The PDK used here is ASAP7 with modified .lib files: the timing, capacitance and power values were changed, while the .lef, .gds and wire RC files are unchanged. All results below are for the modified .lib, and differ from what the original PDK gives.

$ cat config.mk
export PLATFORM = asap7
export DESIGN_NAME = alu_share_arbiter
export DESIGN_NICKNAME = d
export VERILOG_FILES = /design/src/rtl/alu_share_arbiter.sv
export SDC_FILE = /design/constraint.sdc
export NUM_CORES = 1
export LEC_CHECK = 0
export ABC_AREA = 1
export ABC_CLOCK_PERIOD_IN_PS = 390
export BUFFER_PORTS_ARGS = -buffer_cell BUFx2_ASAP7_75t_R
export CORE_MARGIN = 1.5
export CORE_UTILIZATION = 50
export CORNER = TC
export CTS_CLUSTER_DIAMETER = 40
export DETAILED_ROUTE_END_ITERATION = 6
export GPL_TIMING_DRIVEN = 0
export PLACE_DENSITY = 0.86
export SYNTH_ARGS = -nofsm -noshare
export SYNTH_HDL_FRONTEND = slang
export SYNTH_SLANG_ARGS = --single-unit
export TC_NLDM_LIB_FILES = /design/modified/asap7sc7p5t_AO_RVT_TT_nldm_211120.lib /design/modified/asap7sc7p5t_INVBUF_RVT_TT_nldm_220122.lib /design/modified/asap7sc7p5t_OA_RVT_TT_nldm_211120.lib /design/modified/asap7sc7p5t_SIMPLE_RVT_TT_nldm_211120.lib /design/modified/asap7sc7p5t_SEQ_RVT_TT_nldm_220123.lib
$ cat constraint.sdc
# times in ps, capacitances in fF
create_clock -name clk -period 390 [get_ports clk]
set_input_delay 78 -clock clk [delete_from_list [all_inputs] [get_ports clk]]
set_output_delay 78 -clock clk [all_outputs]
set_load 0.5 [all_outputs]
$ cat src/rtl/alu_share_arbiter.sv
// Round-robin arbiter and sequencer that shares one combinational ALU between two clients.
// One transaction is in flight at a time: IDLE (grant) -> EXEC (ALU evaluates) -> RESP (return result).
module alu_share_arbiter #(
  parameter int DATA_W = 16,
  parameter int OP_W   = 3
) (
  input  logic              clk,
  input  logic              rst_n,
  input  logic              req0_valid,
  input  logic [OP_W-1:0]   req0_op,
  input  logic [DATA_W-1:0] req0_a,
  input  logic [DATA_W-1:0] req0_b,
  output logic              req0_ready,
  input  logic              req1_valid,
  input  logic [OP_W-1:0]   req1_op,
  input  logic [DATA_W-1:0] req1_a,
  input  logic [DATA_W-1:0] req1_b,
  output logic              req1_ready,
  output logic              rsp0_valid,
  output logic              rsp1_valid,
  input  logic              rsp0_ready,
  input  logic              rsp1_ready,
  output logic [DATA_W-1:0] rsp_result,
  output logic              rsp_zero,
  output logic [OP_W-1:0]   alu_op,
  output logic [DATA_W-1:0] alu_a,
  output logic [DATA_W-1:0] alu_b,
  input  logic [DATA_W-1:0] alu_result,
  input  logic              alu_zero,
  output logic              busy,
  output logic [1:0]        dbg_state
);

  // Handshake rules: a request transfers on a rising edge where reqN_valid && reqN_ready;
  // a response transfers where rspN_valid && rspN_ready. Valid never depends on ready.
  typedef enum logic [1:0] {
    S_IDLE = 2'd0,
    S_EXEC = 2'd1,
    S_RESP = 2'd2
  } state_t;

  state_t state_q, state_d;
  logic   last_q;   // client granted last; resets to 1 so client 0 is favoured first
  logic   owner_q;
  logic   grant0, grant1, take, rsp_done;

  always_comb begin
    grant0     = req0_valid && (!req1_valid || last_q);
    grant1     = req1_valid && (!req0_valid || !last_q);
    req0_ready = 1'b0;
    req1_ready = 1'b0;
    rsp0_valid = 1'b0;
    rsp1_valid = 1'b0;
    take       = 1'b0;
    rsp_done   = 1'b0;
    state_d    = state_q;
    case (state_q)
      S_IDLE: begin
        req0_ready = grant0;
        req1_ready = grant1;
        take       = grant0 || grant1;
        if (take) state_d = S_EXEC;
      end
      S_EXEC: state_d = S_RESP;
      S_RESP: begin
        rsp0_valid = !owner_q;
        rsp1_valid = owner_q;
        rsp_done   = owner_q ? rsp1_ready : rsp0_ready;
        if (rsp_done) state_d = S_IDLE;
      end
      default: state_d = S_IDLE;
    endcase
  end

  always_ff @(posedge clk or negedge rst_n) begin
    if (!rst_n) state_q <= S_IDLE;
    else        state_q <= state_d;
  end

  always_ff @(posedge clk or negedge rst_n) begin
    if (!rst_n) begin
      last_q     <= 1'b1;
      owner_q    <= 1'b0;
      alu_op     <= '0;
      alu_a      <= '0;
      alu_b      <= '0;
      rsp_result <= '0;
      rsp_zero   <= 1'b0;
    end else begin
      if (take) begin
        last_q  <= grant1;
        owner_q <= grant1;
        alu_op  <= grant1 ? req1_op : req0_op;
        alu_a   <= grant1 ? req1_a  : req0_a;
        alu_b   <= grant1 ? req1_b  : req0_b;
      end
      if (state_q == S_EXEC) begin
        rsp_result <= alu_result;
        rsp_zero   <= alu_zero;
      end
    end
  end

  assign busy      = (state_q != S_IDLE);
  assign dbg_state = state_q;

endmodule

$ cat asap7_excerpts/config.mk
# Some lines of asap7/config.mk
# A value set with ?= is a default, which the design's own settings replace.
export DONT_USE_CELLS          = *x1p*_ASAP7* *xp*_ASAP7*
export DONT_USE_CELLS          += SDF* ICG*
export MIN_ROUTING_LAYER       ?= M2
export MIN_CLK_ROUTING_LAYER   ?= M4
export MAX_ROUTING_LAYER       ?= M7
$ cat asap7_excerpts/tech.lef
# Some lines of asap7/lef/asap7_tech_1x_201209.lef
LAYER M1
  TYPE ROUTING ;
  DIRECTION VERTICAL ;
  PITCH 0.036 ;
  WIDTH 0.018 ;
END M1
LAYER M2
  TYPE ROUTING ;
  DIRECTION HORIZONTAL ;
  WIDTH 0.018 ;
  PITCH 0.045 0.036 ;
END M2
LAYER M3
  TYPE ROUTING ;
  DIRECTION VERTICAL ;
  PITCH 0.036 ;
  WIDTH 0.018 ;
END M3
LAYER M4
  TYPE ROUTING ;
  DIRECTION HORIZONTAL ;
  PITCH 0.048 ;
  WIDTH 0.024 ;
END M4
LAYER M5
  TYPE ROUTING ;
  DIRECTION VERTICAL ;
  PITCH 0.048 ;
  WIDTH 0.024 ;
END M5
LAYER M6
  TYPE ROUTING ;
  DIRECTION HORIZONTAL ;
  PITCH 0.064 ;
  WIDTH 0.032 ;
END M6
LAYER M7
  TYPE ROUTING ;
  DIRECTION VERTICAL ;
  PITCH 0.064 ;
  WIDTH 0.032 ;
  TYPE ROUTING ;
  DIRECTION VERTICAL ;
END M7
# Some lines of asap7/lef/asap7sc7p5t_28_R_1x_220121a.lef
SITE asap7sc7p5t
  CLASS CORE ;
  SIZE 0.054 BY 0.270 ;
END asap7sc7p5t
$ cat asap7_excerpts/setRC.tcl
# Some lines of asap7/setRC.tcl
# kohm/um and fF/um, for estimates until the routed wires are extracted.
set_layer_rc -layer M2 -resistance 4.62311E-02 -capacitance 1.84542E-01
set_layer_rc -layer M3 -resistance 3.63251E-02 -capacitance 1.53955E-01
set_layer_rc -layer M4 -resistance 2.03083E-02 -capacitance 1.89434E-01
set_layer_rc -layer M5 -resistance 1.93005E-02 -capacitance 1.71593E-01
set_layer_rc -layer M6 -resistance 1.18619E-02 -capacitance 1.76146E-01
set_layer_rc -layer M7 -resistance 1.25311E-02 -capacitance 1.47030E-01
set_wire_rc -signal -resistance 3.23151E-02 -capacitance 1.73323E-01
set_wire_rc -clock -resistance 5.13971E-02 -capacitance 1.44549E-01
$ cat asap7_excerpts/modified/cells.lib
/* modified .lib: these are not the original PDK's values */
/* Excerpt of the modified library that the flow read. It holds, for a selection of cell families,
   the type with the most total area after synthesis. It also covers part of the worst setup path
   after layout. Some of that path's arcs have their delay table, with only the index points near
   the path's slews and loads. Further tables are examples, with their first few index points only.
   Units and nominal conditions, the same in each file, are given once. Other cells, attributes and
   tables are omitted. */
/* /design/modified/asap7sc7p5t_AO_RVT_TT_nldm_211120.lib (modified) */
library (asap7sc7p5t_AO_RVT_TT_nldm_211120) {
  delay_model : table_lookup;
  capacitive_load_unit (1,ff);
  leakage_power_unit : "1pW";
  time_unit : "1ps";
  voltage_unit : "1V";
  nom_voltage : 0.7;
  lu_table_template (delay_template_7x7_x1) {
    variable_1 : input_net_transition;
    variable_2 : total_output_net_capacitance;
  }
  cell (AOI211x1_ASAP7_75t_R) {
    area : 0.17496;
    leakage_power () {
      value : 170.751;
    }
    pin (Y) {
      direction : output;
      function : "(!A1 * !B * !C) + (!A2 * !B * !C)";
      max_capacitance : 46.08;
      timing () {
        related_pin : "A1";
        timing_sense : negative_unate;
        timing_type : combinational;
        cell_rise (delay_template_7x7_x1) {
          index_1 ("5, 10");
          index_2 ("0.72, 1.44");
          values ( \
            "25.6402, 33.7391", \
            "28.155, 36.2757" \
          );
        }
      }
    }
    pin (A1) {
      direction : input;
      capacitance : 0.763857;
    }
    pin (A2) {
      direction : input;
      capacitance : 0.841704;
    }
    pin (B) {
      direction : input;
      capacitance : 0.819025;
    }
    pin (C) {
      direction : input;
      capacitance : 0.896697;
    }
  }
}
/* /design/modified/asap7sc7p5t_INVBUF_RVT_TT_nldm_220122.lib (modified) */
library (asap7sc7p5t_INVBUF_RVT_TT_nldm_211120) {
  lu_table_template (delay_template_7x7_x1) {
    variable_1 : input_net_transition;
    variable_2 : total_output_net_capacitance;
  }
  cell (BUFx12f_ASAP7_75t_R) {
    area : 0.26244;
    leakage_power () {
      value : 1145.96;
    }
    pin (Y) {
      direction : output;
      function : "A";
      max_capacitance : 368.64;
    }
    pin (A) {
      direction : input;
      capacitance : 1.92116;
    }
  }
  cell (BUFx2_ASAP7_75t_R) {
    area : 0.0729;
    pin (Y) {
      direction : output;
      function : "A";
      max_capacitance : 92.16;
      timing () {
        related_pin : "A";
        timing_sense : positive_unate;
        timing_type : combinational;
        cell_fall (delay_template_7x7_x1) {
          index_1 ("10, 20, 40");
          index_2 ("1.44, 2.88");
          values ( \
            "26.4021, 30.4244", \
            "31.2229, 35.133", \
            "39.6554, 43.7823" \
          );
        }
      }
    }
    pin (A) {
      direction : input;
      capacitance : 0.438109;
    }
  }
  cell (INVx1_ASAP7_75t_R) {
    area : 0.04374;
    leakage_power () {
      value : 92.0858;
    }
    pin (Y) {
      direction : output;
      function : "!A";
      max_capacitance : 46.08;
      timing () {
        related_pin : "A";
        timing_sense : negative_unate;
        timing_type : combinational;
        cell_fall (delay_template_7x7_x1) {
          index_1 ("40, 80, 160");
          index_2 ("1.44, 2.88, 5.76");
          values ( \
            "31.0113, 42.7748, 60.9853", \
            "41.2691, 57.7621, 82.0279", \
            "54.3557, 77.196, 110.887" \
          );
        }
      }
    }
    pin (A) {
      direction : input;
      capacitance : 0.551736;
    }
  }
}
/* /design/modified/asap7sc7p5t_OA_RVT_TT_nldm_211120.lib (modified) */
library (asap7sc7p5t_OA_RVT_TT_nldm_211120) {
  lu_table_template (delay_template_7x7_x1) {
    variable_1 : input_net_transition;
    variable_2 : total_output_net_capacitance;
  }
  power_lut_template (power_template_7x7_x1) {
    variable_1 : input_transition_time;
    variable_2 : total_output_net_capacitance;
  }
  cell (OAI21x1_ASAP7_75t_R) {
    area : 0.11664;
    leakage_power () {
      value : 127.477;
    }
    pin (Y) {
      direction : output;
      function : "(!A1 * !A2) + (!B)";
      max_capacitance : 46.08;
      timing () {
        related_pin : "A1";
        timing_sense : negative_unate;
        timing_type : combinational;
        cell_rise (delay_template_7x7_x1) {
          index_1 ("5, 10");
          index_2 ("0.72, 1.44, 2.88");
          values ( \
            "13.1211, 16.7404, 23.9232", \
            "15.0477, 18.7033, 25.9315" \
          );
        }
      }
      internal_power () {
        related_pin : "B";
        when : "(!A1 * A2)";
        rise_power (power_template_7x7_x1) {
          index_1 ("5, 10");
          index_2 ("0.72, 1.44");
          values ( \
            "0.649431, 0.656406", \
            "0.630514, 0.643147" \
          );
        }
      }
    }
    pin (A1) {
      direction : input;
      capacitance : 1.1569;
    }
    pin (A2) {
      direction : input;
      capacitance : 0.990597;
    }
    pin (B) {
      direction : input;
      capacitance : 1.30072;
    }
  }
}
/* /design/modified/asap7sc7p5t_SIMPLE_RVT_TT_nldm_211120.lib (modified) */
library (asap7sc7p5t_SIMPLE_RVT_TT_nldm_211120) {
  lu_table_template (delay_template_7x7_x1) {
    variable_1 : input_net_transition;
    variable_2 : total_output_net_capacitance;
  }
  power_lut_template (power_template_7x7_x1) {
    variable_1 : input_transition_time;
    variable_2 : total_output_net_capacitance;
  }
  cell (NAND2x1_ASAP7_75t_R) {
    area : 0.08748;
    leakage_power () {
      value : 88.4984;
    }
    pin (Y) {
      direction : output;
      function : "(!A) + (!B)";
      max_capacitance : 46.08;
      timing () {
        related_pin : "A";
        timing_sense : negative_unate;
        timing_type : combinational;
        cell_rise (delay_template_7x7_x1) {
          index_1 ("40, 80");
          index_2 ("1.44, 2.88");
          values ( \
            "35.4484, 45.0033", \
            "48.7865, 61.5329" \
          );
        }
      }
    }
    pin (A) {
      direction : input;
      capacitance : 0.841656;
    }
    pin (B) {
      direction : input;
      capacitance : 0.841781;
    }
  }
  cell (NOR2x1_ASAP7_75t_R) {
    area : 0.08748;
    leakage_power () {
      value : 157.561;
    }
    pin (Y) {
      direction : output;
      function : "(!A * !B)";
      max_capacitance : 46.08;
      timing () {
        related_pin : "B";
        timing_sense : negative_unate;
        timing_type : combinational;
        cell_fall (delay_template_7x7_x1) {
          index_1 ("20, 40, 80");
          index_2 ("0.72, 1.44");
          values ( \
            "18.1073, 22.9929", \
            "23.6814, 30.3403", \
            "31.292, 40.2388" \
          );
        }
      }
      internal_power () {
        related_pin : "B";
        rise_power (power_template_7x7_x1) {
          index_1 ("5, 10");
          index_2 ("0.72, 1.44, 2.88");
          values ( \
            "0.25317, 0.258132, 0.261697", \
            "0.245144, 0.252778, 0.254896" \
          );
        }
      }
    }
    pin (A) {
      direction : input;
      capacitance : 1.14155;
    }
    pin (B) {
      direction : input;
      capacitance : 1.15959;
    }
  }
  cell (OR3x1_ASAP7_75t_R) {
    area : 0.08748;
    leakage_power () {
      value : 128.422;
    }
    pin (Y) {
      direction : output;
      function : "(A) + (B) + (C)";
      max_capacitance : 46.08;
      timing () {
        related_pin : "A";
        timing_sense : positive_unate;
        timing_type : combinational;
        cell_rise (delay_template_7x7_x1) {
          index_1 ("5, 10");
          index_2 ("0.72, 1.44, 2.88");
          values ( \
            "25.6781, 31.5844, 42.8088", \
            "28.9122, 34.8074, 46.0494" \
          );
        }
      }
    }
    pin (A) {
      direction : input;
      capacitance : 0.449547;
    }
    pin (B) {
      direction : input;
      capacitance : 0.420327;
    }
    pin (C) {
      direction : input;
      capacitance : 0.420544;
    }
  }
  cell (TIEHIx1_ASAP7_75t_R) {
    area : 0.04374;
    leakage_power () {
      value : 1.55199;
    }
    pin (H) {
      direction : output;
      function : "1";
    }
  }
}
/* /design/modified/asap7sc7p5t_SEQ_RVT_TT_nldm_220123.lib (modified) */
library (asap7sc7p5t_SEQ_RVT_TT_nldm_220123) {
  lu_table_template (delay_template_7x7) {
    variable_1 : input_net_transition;
    variable_2 : total_output_net_capacitance;
  }
  power_lut_template (passive_power_template_7x1) {
    variable_1 : input_transition_time;
  }
  cell (DFFASRHQNx1_ASAP7_75t_R) {
    area : 0.37908;
    leakage_power () {
      value : 525.17;
    }
    pin (QN) {
      direction : output;
      function : "IQN";
      max_capacitance : 46.08;
      timing () {
        related_pin : "CLK";
        timing_sense : non_unate;
        timing_type : rising_edge;
        cell_rise (delay_template_7x7) {
          index_1 ("40, 80");
          index_2 ("2.88, 5.76, 11.52");
          values ( \
            "87.7749, 104.139, 132.298", \
            "96.9418, 113.306, 141.485" \
          );
        }
      }
    }
    pin (CLK) {
      direction : input;
      capacitance : 0.374948;
      internal_power () {
        when : "(!D * !RESETN * !SETN * !QN)";
        rise_power (passive_power_template_7x1) {
          index_1 ("5, 10, 20");
          values ( \
            "0.272354, 0.26939, 0.264413" \
          );
        }
      }
    }
    pin (D) {
      direction : input;
      capacitance : 0.45496;
    }
    pin (RESETN) {
      direction : input;
      capacitance : 0.59923;
    }
    pin (SETN) {
      direction : input;
      capacitance : 0.874355;
    }
    ff (IQN,IQNN) {
      clear : "!SETN";
      clocked_on : "CLK";
      next_state : "!D";
      preset : "!RESETN";
    }
  }
}
# results with the modified .lib
### Cells and area after synthesis, for the excerpt's cell types

Instances and area:

| library cell | number | total area (µm²) |
|---|---|---|
| DFFASRHQNx1 | 56 | 21.228 |
| OAI21x1 | 110 | 12.830 |
| NOR2x1 | 36 | 3.149 |
| INVx1 | 56 | 2.449 |
| NAND2x1 | 19 | 1.662 |
| BUFx12f | 4 | 1.050 |
| BUFx2 | 8 | 0.583 |
| AOI211x1 | 1 | 0.175 |
| OR3x1 | 1 | 0.087 |
| TIEHIx1 | 1 | 0.044 |
| types not in the excerpt (11) | 37 | 4.024 |
| all cells | 329 | 47.283 |

### Cell delays on the worst setup path of the routed design

Loads are pin plus wire capacitance. Wire resistance can move a delay away from a plain table lookup.

| start of the path | value |
|---|---|
| path type | reg2out |
| clock arrival at the launching flip-flop | 75.3 ps |

Arc by arc:

| library cell | timing arc | transitions | wire delay to the input (ps) | slew at the input (ps) | fanout | load capacitance (fF) | arc delay (ps) | arrival at the output (ps) |
|---|---|---|---|---|---|---|---|---|
| DFFASRHQNx1 | CLK->QN | rise->rise | 0.0 | 61.2 | 4 | 4.10 | 99.3 | 174.6 |
| INVx1 | A->Y | rise->fall | 0.5 | 59.6 | 2 | 1.68 | 38.3 | 213.4 |
| NAND2x1 | A->Y | fall->rise | 0.2 | 43.7 | 2 | 2.03 | 40.7 | 254.3 |
| NOR2x1 | B->Y | rise->fall | 0.2 | 44.1 | 1 | 0.52 | 22.6 | 277.0 |
| BUFx2 | A->Y | fall->fall | 0.0 | 22.0 | 1 | 0.71 | 30.1 | 307.1 |

| end of the path | value |
|---|---|
| arrival | 307.2 ps |
| required time | 312.0 ps |
| path slack | 4.8 ps |

# results with the modified .lib
==> impl_metrics.env <==
export IMPL_final_max_slew_viol_count=0
export IMPL_top_level_ports=152
export IMPL_finalWeightedCongestion=0.528
export IMPL_cell_by_cell_trace_of_the_critical_path="INVx1, NAND2x1, NOR2x1, BUFx2"
export IMPL_yosysTopAreaCell="DFFASRHQNx1"
export IMPL_max_clock_path_buffers=2
export IMPL_route_detailed_vias_per_inst=5.87
export IMPL_regToRegSetupSlack_ps=49
export IMPL_tritoncts_num_buffers=5
export IMPL_outcome="finished, final reports clean"
export IMPL_critPathMaxFanout=4
export IMPL_cts_sink_count=56
export IMPL_pre_cts_ws_ps=28.7
export IMPL_detail_route_drc_violations=0
export IMPL_leakagePower_nw=60.2
export IMPL_worstPathBufferInverterCount=2
export IMPL_drt_pass1_iter_count=4
export IMPL_placement_io_buffers=150
export IMPL_max_transition_margin_pct=13.3
export IMPL_worst_setup_path_type="register to output port"
export IMPL_pwr_cell_area_nw_per_um2=18700
export IMPL_overflow=0
export IMPL_layout_cell_area_non_filler_um2=64.5
export IMPL_die_area_um2=162
export IMPL_synth_warning_count=1
export IMPL_initial_core_util_pct=51.8
export IMPL_seqPwrFrac_pct=28.2
export IMPL_drv_cap=0
export IMPL_area_growth_syn_to_layout_pct=36.5
export IMPL_cell_internal_power_dissipation_mw=0.797
export IMPL_clk_latency_ps=76
export IMPL_postCtsHoldBufs=0
export IMPL_power_switching_mw=0.410
export IMPL_drt_iter0_drc=70
export IMPL_finalHoldViolCount=0
export IMPL_crit_path_end_kind="output port"
export IMPL_final_core_utilization_pct=70.6
export IMPL_final_cells=620
export IMPL_combinationalPowerShare_pct=63.8
export IMPL_setup_viol=0
export IMPL_via_count_of_the_first_global_routing_pass=3673
export IMPL_yosys_top_cells_area="DFFASRHQNx1, OAI21x1, NOR2x1"
export IMPL_vias=3641
export IMPL_synthCells=329
export IMPL_peakVddDrop_mv=6.34
export IMPL_numPlacedInstances=604
export IMPL_tritoncts="built"
export IMPL_cts_htree_levels=2
export IMPL_synth_ff_latch_count=56
export IMPL_critPathMaxStageDelay_ps=99
export IMPL_final_hold_worst_slack_ps=18.7
export IMPL_drive_above_1_share_pct=39.1
export IMPL_grt_start_max_net_pins=57
export IMPL_tightest_pin_transition_ps=277
export IMPL_power_clock_fraction_pct=8.0
export IMPL_antenna_left=0
export IMPL_final_critical_path_setup_slack_ps=4.81
export IMPL_cts_reportedPaths_clkPinSlew_ps=61
export IMPL_fin_setup_tns_ps=0
export IMPL_synth_distinct_cells=21
export IMPL_crit_path_top_delay_cell="DFFASRHQNx1"
export IMPL_max_clock_freq_mhz=2600
export IMPL_timing_final_crit_share_pct=98.8
export IMPL_track_usage_pct=8.42
export IMPL_grt_first_pass_wirelength_mm=1.79
export IMPL_p_total_mw=1.21
export IMPL_placementRows=35
export IMPL_die_y_um=12.7
export IMPL_holdCritPathClass="primary input to register"
export IMPL_routed_length_per_instance_um=1.80
export IMPL_final_nets=642
export IMPL_critPathRequiredTime_ps=312
export IMPL_setup_repair_after_global_routing_missed_its_margin="yes"
export IMPL_number_of_inserted_diodes=0
export IMPL_startpoint_type="register"
export IMPL_cp_arrival_ps=307
export IMPL_finalClockSkew_ps=7.89
export IMPL_dp_final_hpwl_um=913
export IMPL_critical_path_top_delay_family="flip-flops"
export IMPL_yosysTopAreaCellShare_pct=44.9
export IMPL_floorplan_core_area_um2=91.3
export IMPL_syn_area_per_cell_um2=0.144
export IMPL_synth_yosys_seq_area_share_pct=44.9
export IMPL_final_critical_delay_including_setup_and_external_delays_ps=385
export IMPL_cts_root_cell="BUFx2"
export IMPL_switching_power_share_of_the_total_pct=34.0
export IMPL_synth_cell_area_um2=47.3
export IMPL_placed_cell_area_um2=62.7
export IMPL_routed_wirelength_mm=1.12
export IMPL_die_w_um=12.7
## cell usage after synthesis (all sizes together)
| cell type | instances |
|---|---|
| NOR2 | 39 |
| DFFASRHQN | 56 |
| INV | 60 |
| NAND2 | 21 |
| OAI21 | 110 |
| OR3 | 1 |
| AOI211 | 1 |
| BUF | 23 |
| OA21 | 17 |
| TIEHI | 1 |
## worst paths after layout
kind / from / to / depth (start not counted)
max: dbg_state[1] / rsp1_valid / 4
min: alu_result[2] / rsp_result[2] / 2
max reg2reg: dbg_state[1] / alu_b[4] / 6
min reg2reg: last_q / last_q / 1
max in group asynchronous: rst_n / last_q / 1
min in group asynchronous: rst_n / alu_a[4] / 1
## power groups by stage
stage	combinational (mW)	clock, mW	sequential (mW)
4_1_cts	0.758	0.0973	0.341
2_1_floorplan	0.549	0	0.344
5_1_grt	0.807	0.102	0.346
3_5_place_dp	0.735	0	0.349
6_report	0.771	0.0961	0.341
3_3_place_gp	0.727	0	0.347
## flip-flops by register name (all words and copies together) (netlist names)
signal	flops
alu_a	16
alu_b	16
rsp_result	16
alu_op	3
dbg_state	2
last_q	1
owner_q	1
rsp_zero	1
## cell usage in the layout (no fill, tap or decap), drive strengths merged
cell type / count
TIEHI: 56
OAI21: 110
OR3: 1
NAND2: 21
NOR2: 39
DFFASRHQN: 56
BUF: 187
INV: 62
OA21: 17
AOI211: 1
## per-layer routing
layer / up-vias / wire, µm / track usage, %
M7: - / 0 / 0
M6: 0 / 0 / 0
M5: 0 / 95 / 4.25
M4: 89 / 156 / 5.40
M3: 262 / 499 / 15.8
M2: 1874 / 367 / 16.3
M1: 1416 / - / -
## cells by family (layout without fill, tap and decap cells)
group,count (synthesis),in the layout,synth area share (%)
AO/OA/AOI/OAI,128,128,31.2
buffers and inverters,83,249,11.9
AND/OR/NAND/NOR,61,61,11.9
flip-flops,56,56,44.9
other,1,56,0.0925
## layout make-up
| class | instances | area (µm²) |
|---|---|---|
| Timing Repair Buffer | 158 | 11.7 |
| Clock inverter | 2 | 0.175 |
| Fill cell | 513 | 26.8 |
| Clock buffer | 6 | 0.685 |
| Multi-Input combinational cell | 189 | 20.4 |
| Sequential cell | 56 | 21.2 |
| Tap cell | 70 | 2.04 |
| Inverter | 60 | 2.78 |
| Buffer | 23 | 3.13 |
| Tie cell | 56 | 2.45 |
## timing repair
action | CTS | global route
resized for setup | 4 | 4
pin swaps | 2 | 2
gates cloned | 0 | 0
setup buffers | 5 | 3
setup endpoints to repair | 4 | 5
No activity file was read; power rests on OpenSTA's default activity.
